<file path="src/rtl/slot_payout_ctrl_if.sv">
// Handshake bundle between the reel controller and slot_payout_ctrl.
// The reel controller side is the master; the payout controller is the slave.
interface slot_payout_ctrl_if;
  logic        spin_req;
  logic [1:0]  bet_sel;
  logic        spinning;
  logic [3:0]  sym_left;
  logic [3:0]  sym_center;
  logic [3:0]  sym_right;
  logic        spin_grant;
  logic [13:0] credits;
  logic [13:0] last_win;
  logic        win_flag;
  logic [15:0] bcd_digits;
  logic        bcd_valid;
  logic        busy;

  modport master (
    output spin_req, bet_sel, spinning, sym_left, sym_center, sym_right,
    input  spin_grant, credits, last_win, win_flag, bcd_digits, bcd_valid, busy
  );

  modport slave (
    input  spin_req, bet_sel, spinning, sym_left, sym_center, sym_right,
    output spin_grant, credits, last_win, win_flag, bcd_digits, bcd_valid, busy
  );
endinterface

</file>
<file path="src/rtl/slot_payout_ctrl.sv">
// Slot-machine credit controller: gates spins on credit, pays out from a fixed
// table and keeps a BCD copy of the balance via a shared double-dabble engine.
module slot_payout_ctrl #(
  parameter int INIT_CREDITS  = 100,
  parameter int MAX_CREDITS   = 9999,
  parameter int START_TIMEOUT = 1024
) (
  input logic               clk,
  input logic               rst,
  slot_payout_ctrl_if.slave bus
);
  localparam int              TW        = (START_TIMEOUT > 2) ? $clog2(START_TIMEOUT) : 1;
  localparam logic [14:0]     MAX_SUM   = 15'(MAX_CREDITS);
  localparam logic [TW-1:0]   WAIT_LAST = TW'(START_TIMEOUT - 1);

  typedef enum logic [2:0] {
    IDLE, CHARGE, WAIT_START, WAIT_STOP, EVAL, CREDIT, CONVERT
  } state_t;

  state_t      state;
  logic [13:0] credits;
  logic [13:0] last_win;
  logic        win_flag;
  logic        spin_grant;
  logic [15:0] bcd_digits;
  logic        bcd_valid;
  logic [2:0]  bet;
  logic [TW-1:0] wait_cnt;
  logic        spin_prev;
  logic [3:0]  sym_l, sym_c, sym_r;
  logic [3:0]  conv_cnt;
  logic [13:0] conv_shift;
  logic [15:0] conv_bcd;

  logic [2:0]  bet_new;
  logic [7:0]  mult;
  logic [13:0] payout;
  logic [14:0] win_sum;
  logic [14:0] refund_sum;
  logic        conv_on;
  logic [15:0] dd_next;

  // One double-dabble step: add 3 to every digit >= 5, then shift in the next bit.
  function automatic logic [15:0] dd_step(input logic [15:0] b, input logic in_bit);
    logic [15:0] a;
    a = b;
    for (int i = 0; i < 4; i++) begin
      if (a[4*i +: 4] >= 4'd5) a[4*i +: 4] = a[4*i +: 4] + 4'd3;
    end
    return {a[14:0], in_bit};
  endfunction

  assign dd_next = dd_step(conv_bcd, conv_shift[13]);

  always_comb begin
    bet_new    = {1'b0, bus.bet_sel} + 3'd1;
    win_sum    = {1'b0, credits} + {1'b0, last_win};
    refund_sum = {1'b0, credits} + {12'd0, bet};
    conv_on    = (state inside {CONVERT, WAIT_START, WAIT_STOP}) && (conv_cnt != 4'd15);
    case (sym_l[2:0])
      3'd0:    mult = 8'd3;
      3'd1:    mult = 8'd5;
      3'd2:    mult = 8'd8;
      3'd3:    mult = 8'd10;
      3'd4:    mult = 8'd15;
      3'd5:    mult = 8'd20;
      3'd6:    mult = 8'd25;
      default: mult = 8'd50;
    endcase
    payout = '0;
    if (sym_l[3] || sym_c[3] || sym_r[3]) payout = '0;
    else if (sym_l == sym_c && sym_c == sym_r) payout = {6'd0, mult} * {11'd0, bet};
    else if (sym_l == sym_c || sym_c == sym_r) payout = {10'd0, bet, 1'b0};
  end

  // Converter steps run in the background of any converting state; later state
  // assignments that restart it (conv_cnt <= 0) take precedence.
  always_ff @(posedge clk or negedge rst) begin
    if (!rst) begin
      state      <= CONVERT;
      credits    <= 14'(INIT_CREDITS);
      last_win   <= '0;
      win_flag   <= 1'b0;
      spin_grant <= 1'b0;
      bcd_digits <= '0;
      bcd_valid  <= 1'b0;
      bet        <= 3'd1;
      wait_cnt   <= '0;
      spin_prev  <= 1'b0;
      sym_l      <= '0;
      sym_c      <= '0;
      sym_r      <= '0;
      conv_cnt   <= '0;
      conv_shift <= '0;
      conv_bcd   <= '0;
    end else begin
      spin_grant <= 1'b0;
      spin_prev  <= bus.spinning;
      win_flag   <= (last_win != '0);

      if (conv_on) begin
        if (conv_cnt == 4'd0) begin
          conv_shift <= credits;
          conv_bcd   <= '0;
        end else if (conv_cnt == 4'd14) begin
          bcd_digits <= dd_next;
          bcd_valid  <= 1'b1;
        end else begin
          conv_bcd   <= dd_next;
          conv_shift <= {conv_shift[12:0], 1'b0};
        end
        conv_cnt <= conv_cnt + 4'd1;
      end

      case (state)
        IDLE: begin
          if (bus.spin_req) state <= CHARGE;
        end
        CHARGE: begin
          bet <= bet_new;
          if (credits >= {11'd0, bet_new}) begin
            credits    <= credits - {11'd0, bet_new};
            spin_grant <= 1'b1;
            last_win   <= '0;
            wait_cnt   <= '0;
            conv_cnt   <= '0;
            bcd_valid  <= 1'b0;
            state      <= WAIT_START;
          end else begin
            state <= IDLE;
          end
        end
        WAIT_START: begin
          if (bus.spinning) begin
            state <= WAIT_STOP;
          end else if (wait_cnt == WAIT_LAST) begin
            credits   <= (refund_sum > MAX_SUM) ? MAX_SUM[13:0] : refund_sum[13:0];
            conv_cnt  <= '0;
            bcd_valid <= 1'b0;
            state     <= CONVERT;
          end else begin
            wait_cnt <= wait_cnt + 1'b1;
          end
        end
        WAIT_STOP: begin
          if (spin_prev && !bus.spinning) begin
            sym_l <= bus.sym_left;
            sym_c <= bus.sym_center;
            sym_r <= bus.sym_right;
            state <= EVAL;
          end
        end
        EVAL: begin
          last_win <= payout;
          conv_cnt <= '0;
          state    <= CREDIT;
        end
        CREDIT: begin
          credits   <= (win_sum > MAX_SUM) ? MAX_SUM[13:0] : win_sum[13:0];
          conv_cnt  <= '0;
          bcd_valid <= 1'b0;
          state     <= CONVERT;
        end
        CONVERT: begin
          if (conv_cnt == 4'd14) state <= IDLE;
        end
        default: state <= IDLE;
      endcase
    end
  end

  assign bus.spin_grant = spin_grant;
  assign bus.credits    = credits;
  assign bus.last_win   = last_win;
  assign bus.win_flag   = win_flag;
  assign bus.bcd_digits = bcd_digits;
  assign bus.bcd_valid  = bcd_valid;
  assign bus.busy       = (state != IDLE);
endmodule

</file>
<file path="src/flat_wrapper.sv">
// flat-port wrapper written by rule: the top's interface ports become plain ports
module slot_payout_ctrl_flat 
#(
  parameter int INIT_CREDITS  = 100,
  parameter int MAX_CREDITS   = 9999,
  parameter int START_TIMEOUT = 1024
)
  (clk, rst, bus_spin_req, bus_bet_sel, bus_spinning, bus_sym_left, bus_sym_center, bus_sym_right, bus_spin_grant, bus_credits, bus_last_win, bus_win_flag, bus_bcd_digits, bus_bcd_valid, bus_busy);
  slot_payout_ctrl_if bus_i ();
  input logic clk;
  input logic rst;
  input wire logic [$bits(bus_i.spin_req)-1:0] bus_spin_req;
  input wire logic [$bits(bus_i.bet_sel)-1:0] bus_bet_sel;
  input wire logic [$bits(bus_i.spinning)-1:0] bus_spinning;
  input wire logic [$bits(bus_i.sym_left)-1:0] bus_sym_left;
  input wire logic [$bits(bus_i.sym_center)-1:0] bus_sym_center;
  input wire logic [$bits(bus_i.sym_right)-1:0] bus_sym_right;
  output wire logic [$bits(bus_i.spin_grant)-1:0] bus_spin_grant;
  output wire logic [$bits(bus_i.credits)-1:0] bus_credits;
  output wire logic [$bits(bus_i.last_win)-1:0] bus_last_win;
  output wire logic [$bits(bus_i.win_flag)-1:0] bus_win_flag;
  output wire logic [$bits(bus_i.bcd_digits)-1:0] bus_bcd_digits;
  output wire logic [$bits(bus_i.bcd_valid)-1:0] bus_bcd_valid;
  output wire logic [$bits(bus_i.busy)-1:0] bus_busy;
  assign bus_i.spin_req = bus_spin_req;
  assign bus_i.bet_sel = bus_bet_sel;
  assign bus_i.spinning = bus_spinning;
  assign bus_i.sym_left = bus_sym_left;
  assign bus_i.sym_center = bus_sym_center;
  assign bus_i.sym_right = bus_sym_right;
  assign bus_spin_grant = bus_i.spin_grant;
  assign bus_credits = bus_i.credits;
  assign bus_last_win = bus_i.last_win;
  assign bus_win_flag = bus_i.win_flag;
  assign bus_bcd_digits = bus_i.bcd_digits;
  assign bus_bcd_valid = bus_i.bcd_valid;
  assign bus_busy = bus_i.busy;
  slot_payout_ctrl #(.INIT_CREDITS(INIT_CREDITS), .MAX_CREDITS(MAX_CREDITS), .START_TIMEOUT(START_TIMEOUT)) u_core (.clk(clk), .rst(rst), .bus(bus_i));
endmodule
</file>
<file path="config.mk">
export PLATFORM = asap7
export DESIGN_NAME = slot_payout_ctrl_flat
export DESIGN_NICKNAME = d
export VERILOG_FILES = /design/src/rtl/slot_payout_ctrl_if.sv /design/src/rtl/slot_payout_ctrl.sv /design/src/flat_wrapper.sv
export SDC_FILE = /design/constraint.sdc
export NUM_CORES = 1
export LEC_CHECK = 0
export BUFFER_PORTS_ARGS = -buffer_cell BUFx3_ASAP7_75t_R
export CORE_ASPECT_RATIO = 0.9
export CORE_MARGIN = 3
export CORE_UTILIZATION = 25
export CORNER = TC
export CTS_CLUSTER_DIAMETER = 15
export DETAILED_ROUTE_END_ITERATION = 8
export PLACE_DENSITY_LB_ADDON = 0.05
export REMOVE_ABC_BUFFERS = 1
export SLEW_MARGIN = 5
export SYNTH_ARGS = -nofsm -noshare
export SYNTH_HDL_FRONTEND = slang
export SYNTH_SLANG_ARGS = --single-unit
</file>
<file path="constraint.sdc">
# times in ps, capacitances in fF
create_clock -name clk -period 535 [get_ports clk]
set_clock_uncertainty 5 [all_clocks]
set_input_delay 80.25 -clock clk [delete_from_list [all_inputs] [get_ports clk]]
set_output_delay 80.25 -clock clk [all_outputs]
set_load 1 [all_outputs]
</file>
==> flow_summary.ini, run 1 <==
[clock_network]
numCtsBuffers = 9
cts_max_level = 3
clk_path_buf_depth = 2
worstSkewPairLatency_ps = 62
cts_sinks = 105
cts-root-buf = BUFx8
cts_tree = done
clkTransAtPathRegs_ps = 21
post_cts.repair.setup_buffers = 0
ctsResizeCount = 0
ctsHoldBuffers = 0

[floorplan]
num_io_pins = 66
fp.dieW_um = 28.1
fp.dieArea_um2 = 726
initial_utilization = 0.256
num_rows = 72
fp.dieH_um = 25.9
coreArea_um2 = 428

[worst_hold_path]
worstHoldPathType = primary input to register
holdPathStages = 1
hold_start = bus_spinning
whs_endpoint = u_core.spin_prev

[cells_and_area]
seqCellArea_um2 = 39.8
drive_above_1_share = 0.330
post-route-util = 0.291
syn_to_final_growth_pct = 13.5
diodes = 0
fin_cells = 1108
multiInputGateArea_um2 = 60.8
fillers = 2052
layout.nets = 983

[logic_synthesis]
synth_area_per_cell_um2 = 0.134
netlist_top_cells_count = 105 x DFFASRHQNx1, 94 x INVx1, 75 x AO21x1
synth_ff_type = DFFASRHQNx1
synthTopCellsByArea = DFFASRHQNx1 36%, XNOR2x2 7.2%, AO21x1 6.0%
synth_comb_area_leader = compound AO/OA/AOI/OAI gates
synth-seq-cells = 105
synthDistinctLibCells = 43
yosys.area_share.simple = 0.184
synthAdderAreaFrac = 0.0231
synthArstFlopShare = 1.00
yosysSeqAreaShare = 0.363
yosysMostFrequentCell = DFFASRHQNx1
synthCells = 816
yosysTopAreaCellShare = 0.363
syn_area_um2 = 110
synth-compound-area-share = 0.263
synth_top_cell_by_area = DFFASRHQNx1
synthXorXnorAreaFrac = 0.0849
ys_warn_count = 1

[critical_path]
crit_slowest_cell = DFFASRHQNx1
crit_path_end_kind = register
critPathBufInv = 3
reg2reg_slack_ps = 57
worstPathArrival_ps = 515
setup.worst_path.start = u_core.bus.credits[0]
crit_path_cell_trace = INVx1, OR2x2, FAx1, FAx1, INVx1, AND5x1, NAND2x1, AND2x2, AOI21x1, BUFx3, OR2x2, OR3x1, AOI21x1
r2r_start = u_core.bus.credits[0]
required_ps = 572
crit_path_start_kind = register
crit_fanout = 12
path_class = register to register
crit_family = simple AND/OR/NAND/NOR gates
ff2ff_path_depth = 13
critical-path-max-stage-delay_ps = 71
r2r-end = u_core.wait_cnt[5]

[place]
dp_slack_ps = 33.4
portBuffers = 60
dp_hpwl_mm = 2.06
place_inst = 1092
gp_congestion = 0.529

[sta]
setup_violations = 0
fin_crit_ps = 478
setup_slack_ps = 56.6
maxSlewHeadroom = 0.268
rsz0062_at_grt = no
maxSlewViolCount = 0
tightest_slew_ps = 234
fmax_ghz = 2.09
hold_ws_ps = 18.1
timing.final.hold_violations = 0
fin_crit_sh = 0.894
setup_tns_ps = 0

[grt]
grt_pass1_wl_mm = 4.21
grt_overflow = 0
grt_use_total = 0.0459
grt_pass1_vias = 7035
grt_max_degree = 56

[power]
power.leakage_nw = 93.7
powerDensity_nw_per_um2 = 11700
ir_drop_uv = 3360

[detailed_routing]
drc = 0
num_vias = 7791
drt_first_pass_iters = 4
wl_per_cell_um = 2.52
routed_wl_mm = 2.79
antenna_left = 0
first_iter_violations = 137
viasPerCell = 7.03

[job]
drv_cap = 0

[run_status]
outcome = complete, no violations
## routing by layer
layer  share of wire  vias to the layer above  GRT usage  routed length, µm
M1                 -                     2962          -                  -
M2              0.45                     4535      0.109               1270
M3              0.47                      243     0.0873               1300
M4             0.066                       51     0.0196                185
M5             0.014                        0    0.00699                 39
M6                 0                        0          0                  0
M7                 0                        -          0                  0
## state kept, by name, summed over array words and instances (netlist names)
register               cells
u_core.conv_shift         14
u_core.state               3
u_core.wait_cnt           10
u_core.spin_prev           1
u_core.bet                 3
u_core.sym_c               4
u_core.bus.bcd_digits     16
u_core.conv_cnt            4
u_core.sym_l               4
u_core.bus.spin_grant      1
u_core.sym_r               4
u_core.bus.credits        14
u_core.bus.bcd_valid       1
u_core.bus.last_win        9
u_core.conv_bcd           16
u_core.bus.win_flag        1
## cells in the final DEF, fill, tap and decap left out, drive strengths merged, types with 8 or more instances in the layout
| cell type | synthesis | final |
|---|---|---|
| AND3 | 24 | 24 |
| MAJ | 10 | 10 |
| OR3 | 35 | 35 |
| AND2 | 29 | 29 |
| NAND2 | 63 | 63 |
| NOR2 | 18 | 18 |
| OAI22 | 22 | 22 |
| OA21 | 48 | 48 |
| OR2 | 22 | 22 |
| AND4 | 12 | 12 |
| INV | 94 | 97 |
| TIEHI | 1 | 105 |
| AOI21 | 19 | 19 |
| OAI21 | 20 | 20 |
| XOR2 | 8 | 8 |
| BUF | 62 | 95 |
| XNOR2 | 50 | 50 |
| OA211 | 35 | 35 |
| OR4 | 13 | 13 |
| DFFASRHQN | 105 | 105 |
| AO21 | 76 | 76 |
## kinds of logic after synthesis
logic type	after synthesis
buf+inv	156
flops	105
other cells	2
fa+ha+maj	16
xor+xnor	58
simple gates	223
compound gates	256
## through the flow
| stage | power (mW) | cell area [µm²] |
|---|---|---|
| 6_report | 1.46 | 125 |
| 4_1_cts | 1.48 | 125 |
| 3_3_place_gp | 1.32 | 121 |
| 2_1_floorplan | 1.12 | 110 |
| 5_1_grt | 1.54 | 125 |
| 3_5_place_dp | 1.31 | 121 |
## how the worst max path moves through the flow
stage	depth (start not counted)	endpoint	slack [ps]
finish	13	u_core.wait_cnt[5]	57
global route	13	u_core.wait_cnt[5]	35
floorplan	13	u_core.state[2]	38
global placement	12	u_core.bus.credits[11]	36
CTS	11	u_core.bus.credits[11]	56
detailed placement	12	u_core.bus.credits[11]	33
## layout make-up
class / instances / share of cell area
inverter: 94 / 0.0330
clock buffer: 9 / 0.0126
multi-input combinational: 553 / 0.488
tie: 110 / 0.0386
clock inverter: 7 / 0.0131
timing repair buffer: 86 / 0.0609
sequential: 105 / 0.320
tap: 144 / 0.0337
## report_power, final
| part | internal, mW | switching [mW] |
|---|---|---|
| combinational | 0.462 | 0.466 |
| sequential | 0.281 | 0.0846 |
| clock | 0.0679 | 0.0998 |
Note: power is estimated with default switching activity, not from simulation.
==> run 2, diff against run 1 <==
clock period = 400 ps   (was 535 ps; I/O delays follow)
==> run 2 against run 1 <==
  * The flow now finishes with violations (negative setup slack)
  * Critical path type unchanged
  * Clock-buffer cell count grew 1
  * Highest routed layer is now M6
  * First-iteration DRC count up 53%
  * Fmax is 9.6% higher
  * Combinational power is 54% higher
  * Die area stayed put
  * Hold slack got worse by 5.3 ps
  * Via count increased by 5.4%
  * Clock power rose by 30%
  * Largest power group unchanged
  * Final area up 7.5%
  * Sequential share of layout area decreased by 2.2 points
==> flow_summary.ini, run 2 (synthesis results as in run 1) <==
[run_status]
outcome = finished, violations left
violations = negative setup slack

[clock_network]
clkTransAtPathRegs_ps = 22
cts_max_level = 3
cts_tree = done
cts_sinks = 105
clk_path_buf_depth = 2
numCtsBuffers = 9
worstSkewPairLatency_ps = 62
cts-root-buf = BUFx8

[power]
power.leakage_nw = 111
ir_drop_uv = 5110
powerDensity_nw_per_um2 = 15800

[critical_path]
path_class = register to register
crit_path_cell_trace = BUFx3, BUFx6f, OA211x2, OR4x2, OR4x2, OR2x2, OR3x1, XNOR2x1, AO21x1, OA211x2, AOI22x1
crit_family = simple AND/OR/NAND/NOR gates
crit_slowest_cell = DFFASRHQNx1
crit_path_start_kind = register
required_ps = 435
crit_fanout = 4
crit_path_end_kind = register
critPathBufInv = 2
worstPathArrival_ps = 472
critical-path-max-stage-delay_ps = 77

[sta]
hold_ws_ps = 12.8
setup_slack_ps = -36.4
setup_tns_ps = -577
fin_crit_sh = 1.09
timing.final.hold_violations = 0
setup_violations = 30
fmax_ghz = 2.29
maxSlewHeadroom = 0.539
tightest_slew_ps = 148
rsz0062_at_grt = yes
maxSlewViolCount = 0
fin_crit_ps = 436

[cells_and_area]
drive_above_1_share = 0.401
layout.nets = 1084
post-route-util = 0.313
diodes = 0
layout_common_cells = 173 x BUFx3, 105 x DFFASRHQNx1, 105 x TIEHIx1, 92 x INVx1, 73 x AO21x1
final_common_cell = BUFx3
syn_to_final_growth_pct = 22.1
reg.largest.list = u_core.bus.bcd_digits (16), u_core.conv_bcd (16)

[place]
dp_hpwl_mm = 2.23
portBuffers = 60
dp_slack_ps = -46.6
gp_congestion = 0.534

[grt]
grt_max_degree = 41
grt_use_total = 0.0487
grt_pass1_vias = 7542
grt_overflow = 0
grt_pass1_wl_mm = 4.45

[floorplan]
fp.dieH_um = 25.9
fp.dieArea_um2 = 726
coreArea_um2 = 428
num_rows = 72
num_io_pins = 66
fp.dieW_um = 28.1
initial_utilization = 0.256

[detailed_routing]
num_vias = 8210
wl_per_cell_um = 2.42
antenna_left = 0
drc = 0
viasPerCell = 6.79
first_iter_violations = 210
routed_wl_mm = 2.93
drt_first_pass_iters = 4

[job]
drv_cap = 0

[worst_hold_path]
worstHoldPathType = primary input to register
-- run 2: cell types whose count changed in the layout (fill, tap and decap cells not counted), sizes merged --
cell     previous run  this run
CKINVDC             4         1
INV                97        99
BUF                95       197
-- run 2: per-layer routing --
metal | vias to the layer above | GRT usage | wire length, µm
M4 | 51 | 0.0190 | 168
M1 | 3164 | - | -
M3 | 222 | 0.0919 | 1360
M7 | - | 0 | 0
M2 | 4771 | 0.118 | 1350
M5 | 2 | 0.00796 | 44
M6 | 0 | 0 | 4
-- run 2: final timing paths --
path,slack [ps],end,from,cells past startpoint
worst min-delay path,13,u_core.sym_c[0],bus_sym_center[0],2
worst min register to register,52,u_core.bus.bcd_digits[2],u_core.bus.bcd_digits[2],1
worst max-delay path,-36,u_core.bus.credits[10],u_core.bus.credits[1],11
worst max register to register,-36,u_core.bus.credits[10],u_core.bus.credits[1],11
min in group asynchronous,18,u_core.bus.credits[7],rst,2
max in group asynchronous,266,u_core.conv_bcd[9],rst,3
-- run 2: timing repair --
item,in CTS,in global routing
resized for setup,15,5
endpoints found under the hold margin,2,0
setup buffers,6,2
setup endpoints to repair,34,37
pin swaps,35,17
gates cloned,0,0
hold buffers,2,0
-- run 2: layout make-up --
class / count / area, µm²
fillers: 2114 / 294
multi-input cells: 553 / 61.4
flip-flops and latches: 105 / 39.8
repair buffers: 187 / 17.0
tie cells: 110 / 4.81
well taps: 144 / 4.20
inverters: 94 / 4.14
clock buffers: 10 / 1.75
clock inverters: 6 / 0.816
-- run 2: power by group --
part / switching (mW) / internal, mW / total (mW) / leakage, nW
Combinational: 0.684 / 0.746 / 1.43 / 91.4
Clock: 0.124 / 0.0944 / 0.219 / 3.14
Sequential: 0.0948 / 0.376 / 0.471 / 16.8
-- run 2: metrics by stage --
stage / power, mW / cells / area, µm²
after detailed placement: 1.89 / 1183 / 130
after floorplan: 1.50 / 862 / 110
after CTS: 2.14 / 1207 / 133
after global routing: 2.22 / 1209 / 134
final: 2.12 / 1209 / 134
after global placement: 1.89 / 1183 / 130
==> run 3, diff against run 2 <==
--- a/config.mk
+++ b/config.mk
@@ -10,3 +10,3 @@
 export CORE_MARGIN = 3
-export CORE_UTILIZATION = 25
+export CORE_UTILIZATION = 45
 export CORNER = TC
==> constraint.sdc (replaced) <==
# times in ps, capacitances in fF
create_clock -name clk -period 400 [get_ports clk]
set_clock_uncertainty 5 [all_clocks]
set_input_delay 80 -clock clk [delete_from_list [all_inputs] [get_ports clk]]
set_output_delay 80 -clock clk [all_outputs]
set_load 1 [all_outputs]
==> run 3 against run 2 <==
  * Sequential share of layout area up 0.12 points
  * Sequential cell count unchanged
  * Clock-buffer cell count unchanged
  * Critical endpoint is now u_core.bus.credits[0]
  * The run still ends with negative setup slack unresolved
  * Global-route usage up 1.5 points
==> flow_summary.ini, run 3 (synthesis results as in run 1) <==
[place]
portBuffers = 60
gp_congestion = 0.588
dp_hpwl_mm = 1.95

[grt]
grt_overflow = 0
grt_pass1_vias = 7610
grt_use_total = 0.0638
grt_max_degree = 43
grt_pass1_wl_mm = 3.95

[critical_path]
crit_slowest_cell = DFFASRHQNx1
r2r-end = u_core.bus.credits[0]
critPathBufInv = 3
worstPathArrival_ps = 482
setup.worst_path.start = u_core.bus.credits[0]
r2r_start = u_core.bus.credits[0]
crit_path_start_kind = register
ff2ff_path_depth = 13
crit_path_end_kind = register
required_ps = 448
crit_top_cell = FAx1
reg2reg_slack_ps = -34
crit_fanout = 3
crit_end = u_core.bus.credits[0]
crit_path_cell_trace = BUFx3, INVx2, OR2x2, FAx1, FAx1, INVx1, AND5x2, AND3x1, OR3x1, NAND2x1, OA211x2, AO32x1, AOI211x1
path_class = register to register
critical-path-max-stage-delay_ps = 67
crit_family = simple AND/OR/NAND/NOR gates
cp_num_cells = 13

[clock_network]
numCtsBuffers = 9
cts_max_level = 3
cts_tree = done
clkTransAtPathRegs_ps = 32
clk_path_buf_depth = 2
cts_sinks = 105
worstSkewPairLatency_ps = 70
cts-root-buf = BUFx4
ctsHoldBuffers = 0

[detailed_routing]
wl_m2_um = 974
dr_wl_m4_um = 232
wl_m3_mm = 1.25
num_vias = 8313
viasPerCell = 7.06
routed_wl_mm = 2.51
first_iter_violations = 187
drt_first_pass_iters = 4
wl_per_cell_um = 2.13
drc = 0
antenna_left = 0

[sta]
fin_crit_sh = 1.09
maxSlewViolCount = 0
hold_ws_ps = 6.33
rsz0062_at_grt = yes
maxSlewHeadroom = 0.473
fin_crit_ps = 434
tightest_slew_ps = 168
setup_violations = 32
setup_slack_ps = -34.4
fmax_ghz = 2.30
timing.final.hold_violations = 0

[cells_and_area]
layout_common_cells = 181 x BUFx3, 105 x DFFASRHQNx1, 105 x TIEHIx1, 92 x INVx1, 73 x AO21x1
seqCellArea_um2 = 39.8
post-route-util = 0.568
syn_to_final_growth_pct = 21.6
multiInputGateArea_um2 = 61.5
final_common_cell = BUFx3
drive_above_1_share = 0.406
layout.nets = 1091
fillers = 1282
diodes = 0
reg.largest.list = u_core.bus.bcd_digits (16), u_core.conv_bcd (16)

[floorplan]
num_rows = 53
num_io_pins = 66
fp.dieH_um = 20.8
initial_utilization = 0.467
fp.dieW_um = 22.5
fp.dieArea_um2 = 467
coreArea_um2 = 235

[power]
power.leakage_nw = 112
ir_drop_uv = 5690
power.total_mw = 2.07
powerDensity_nw_per_um2 = 15600

[run_status]
outcome = finished, violations left
violations = negative setup slack

[worst_hold_path]
holdPathStages = 1
worstHoldPathType = primary input to register

[job]
drv_cap = 0
-- run 3: power by group --
group | leakage, nW | internal [mW] | switching, mW
Sequential | 16.8 | 0.375 | 0.0925
Clock | 2.07 | 0.0605 | 0.115
Combinational | 93.1 | 0.754 | 0.678
Total | 112 | 1.19 | 0.885
-- run 3: how the worst min path moves through the flow --
stage / start / slack [ps] / end
6_report: bus_spinning / 6 / u_core.spin_prev
5_1_grt: bus_spinning / 0.7 / u_core.spin_prev
4_1_cts: bus_spinning / 2 / u_core.spin_prev
3_5_place_dp: u_core.wait_cnt[9] / 53 / u_core.wait_cnt[9]
3_3_place_gp: u_core.bus.bcd_digits[13] / 52 / u_core.bus.bcd_digits[13]
2_1_floorplan: rst / 48 / u_core.bet[0]
-- run 3: layer usage --
metal / vias up / global-route usage / share of wire
M1: 3177 / - / -
M2: 4653 / 0.146 / 0.39
M3: 423 / 0.131 / 0.50
M4: 60 / 0.0210 / 0.093
M5: 0 / 0.00989 / 0.019
M6: 0 / 0 / 0
M7: - / 0 / 0
-- run 3: repair_timing --
| action | CTS | global route |
|---|---|---|
| gates resized for setup | 15 | 6 |
| setup endpoints to repair | 32 | 32 |
| cloned | 0 | 0 |
| setup buffers | 11 | 4 |
| pin swaps | 19 | 14 |
-- run 3: cell type report --
class | count | area share
clock inverters | 5 | 0.00886
well taps | 106 | 0.0232
tie cells | 110 | 0.0361
repair buffers | 194 | 0.133
flip-flops and latches | 105 | 0.298
multi-input cells | 553 | 0.461
clock buffers | 10 | 0.00842
inverters | 94 | 0.0311
-- run 3: through the flow --
stage / setup slack, ps / instances / area (µm²) / setup TNS, ps
2_1_floorplan: -97.0 / 862 / 110 / -1793
3_3_place_gp: -51.0 / 1147 / 129 / -1241
3_5_place_dp: -61.0 / 1147 / 129 / -1442
4_1_cts: -36.4 / 1173 / 133 / -657
5_1_grt: -47.1 / 1177 / 133 / -1077
6_report: -34.4 / 1177 / 133 / -709
-- run 3: worst reg2reg max path, stage delays in order (launching register included) --
cell and delay, ps:
DFFASRHQNx1 67, BUFx3 27, INVx2 10, OR2x2 26
FAx1 28, FAx1 33, INVx1 25, AND5x2 43
AND3x1 29, OR3x1 25, NAND2x1 14, OA211x2 40
AO32x1 34, AOI211x1 15
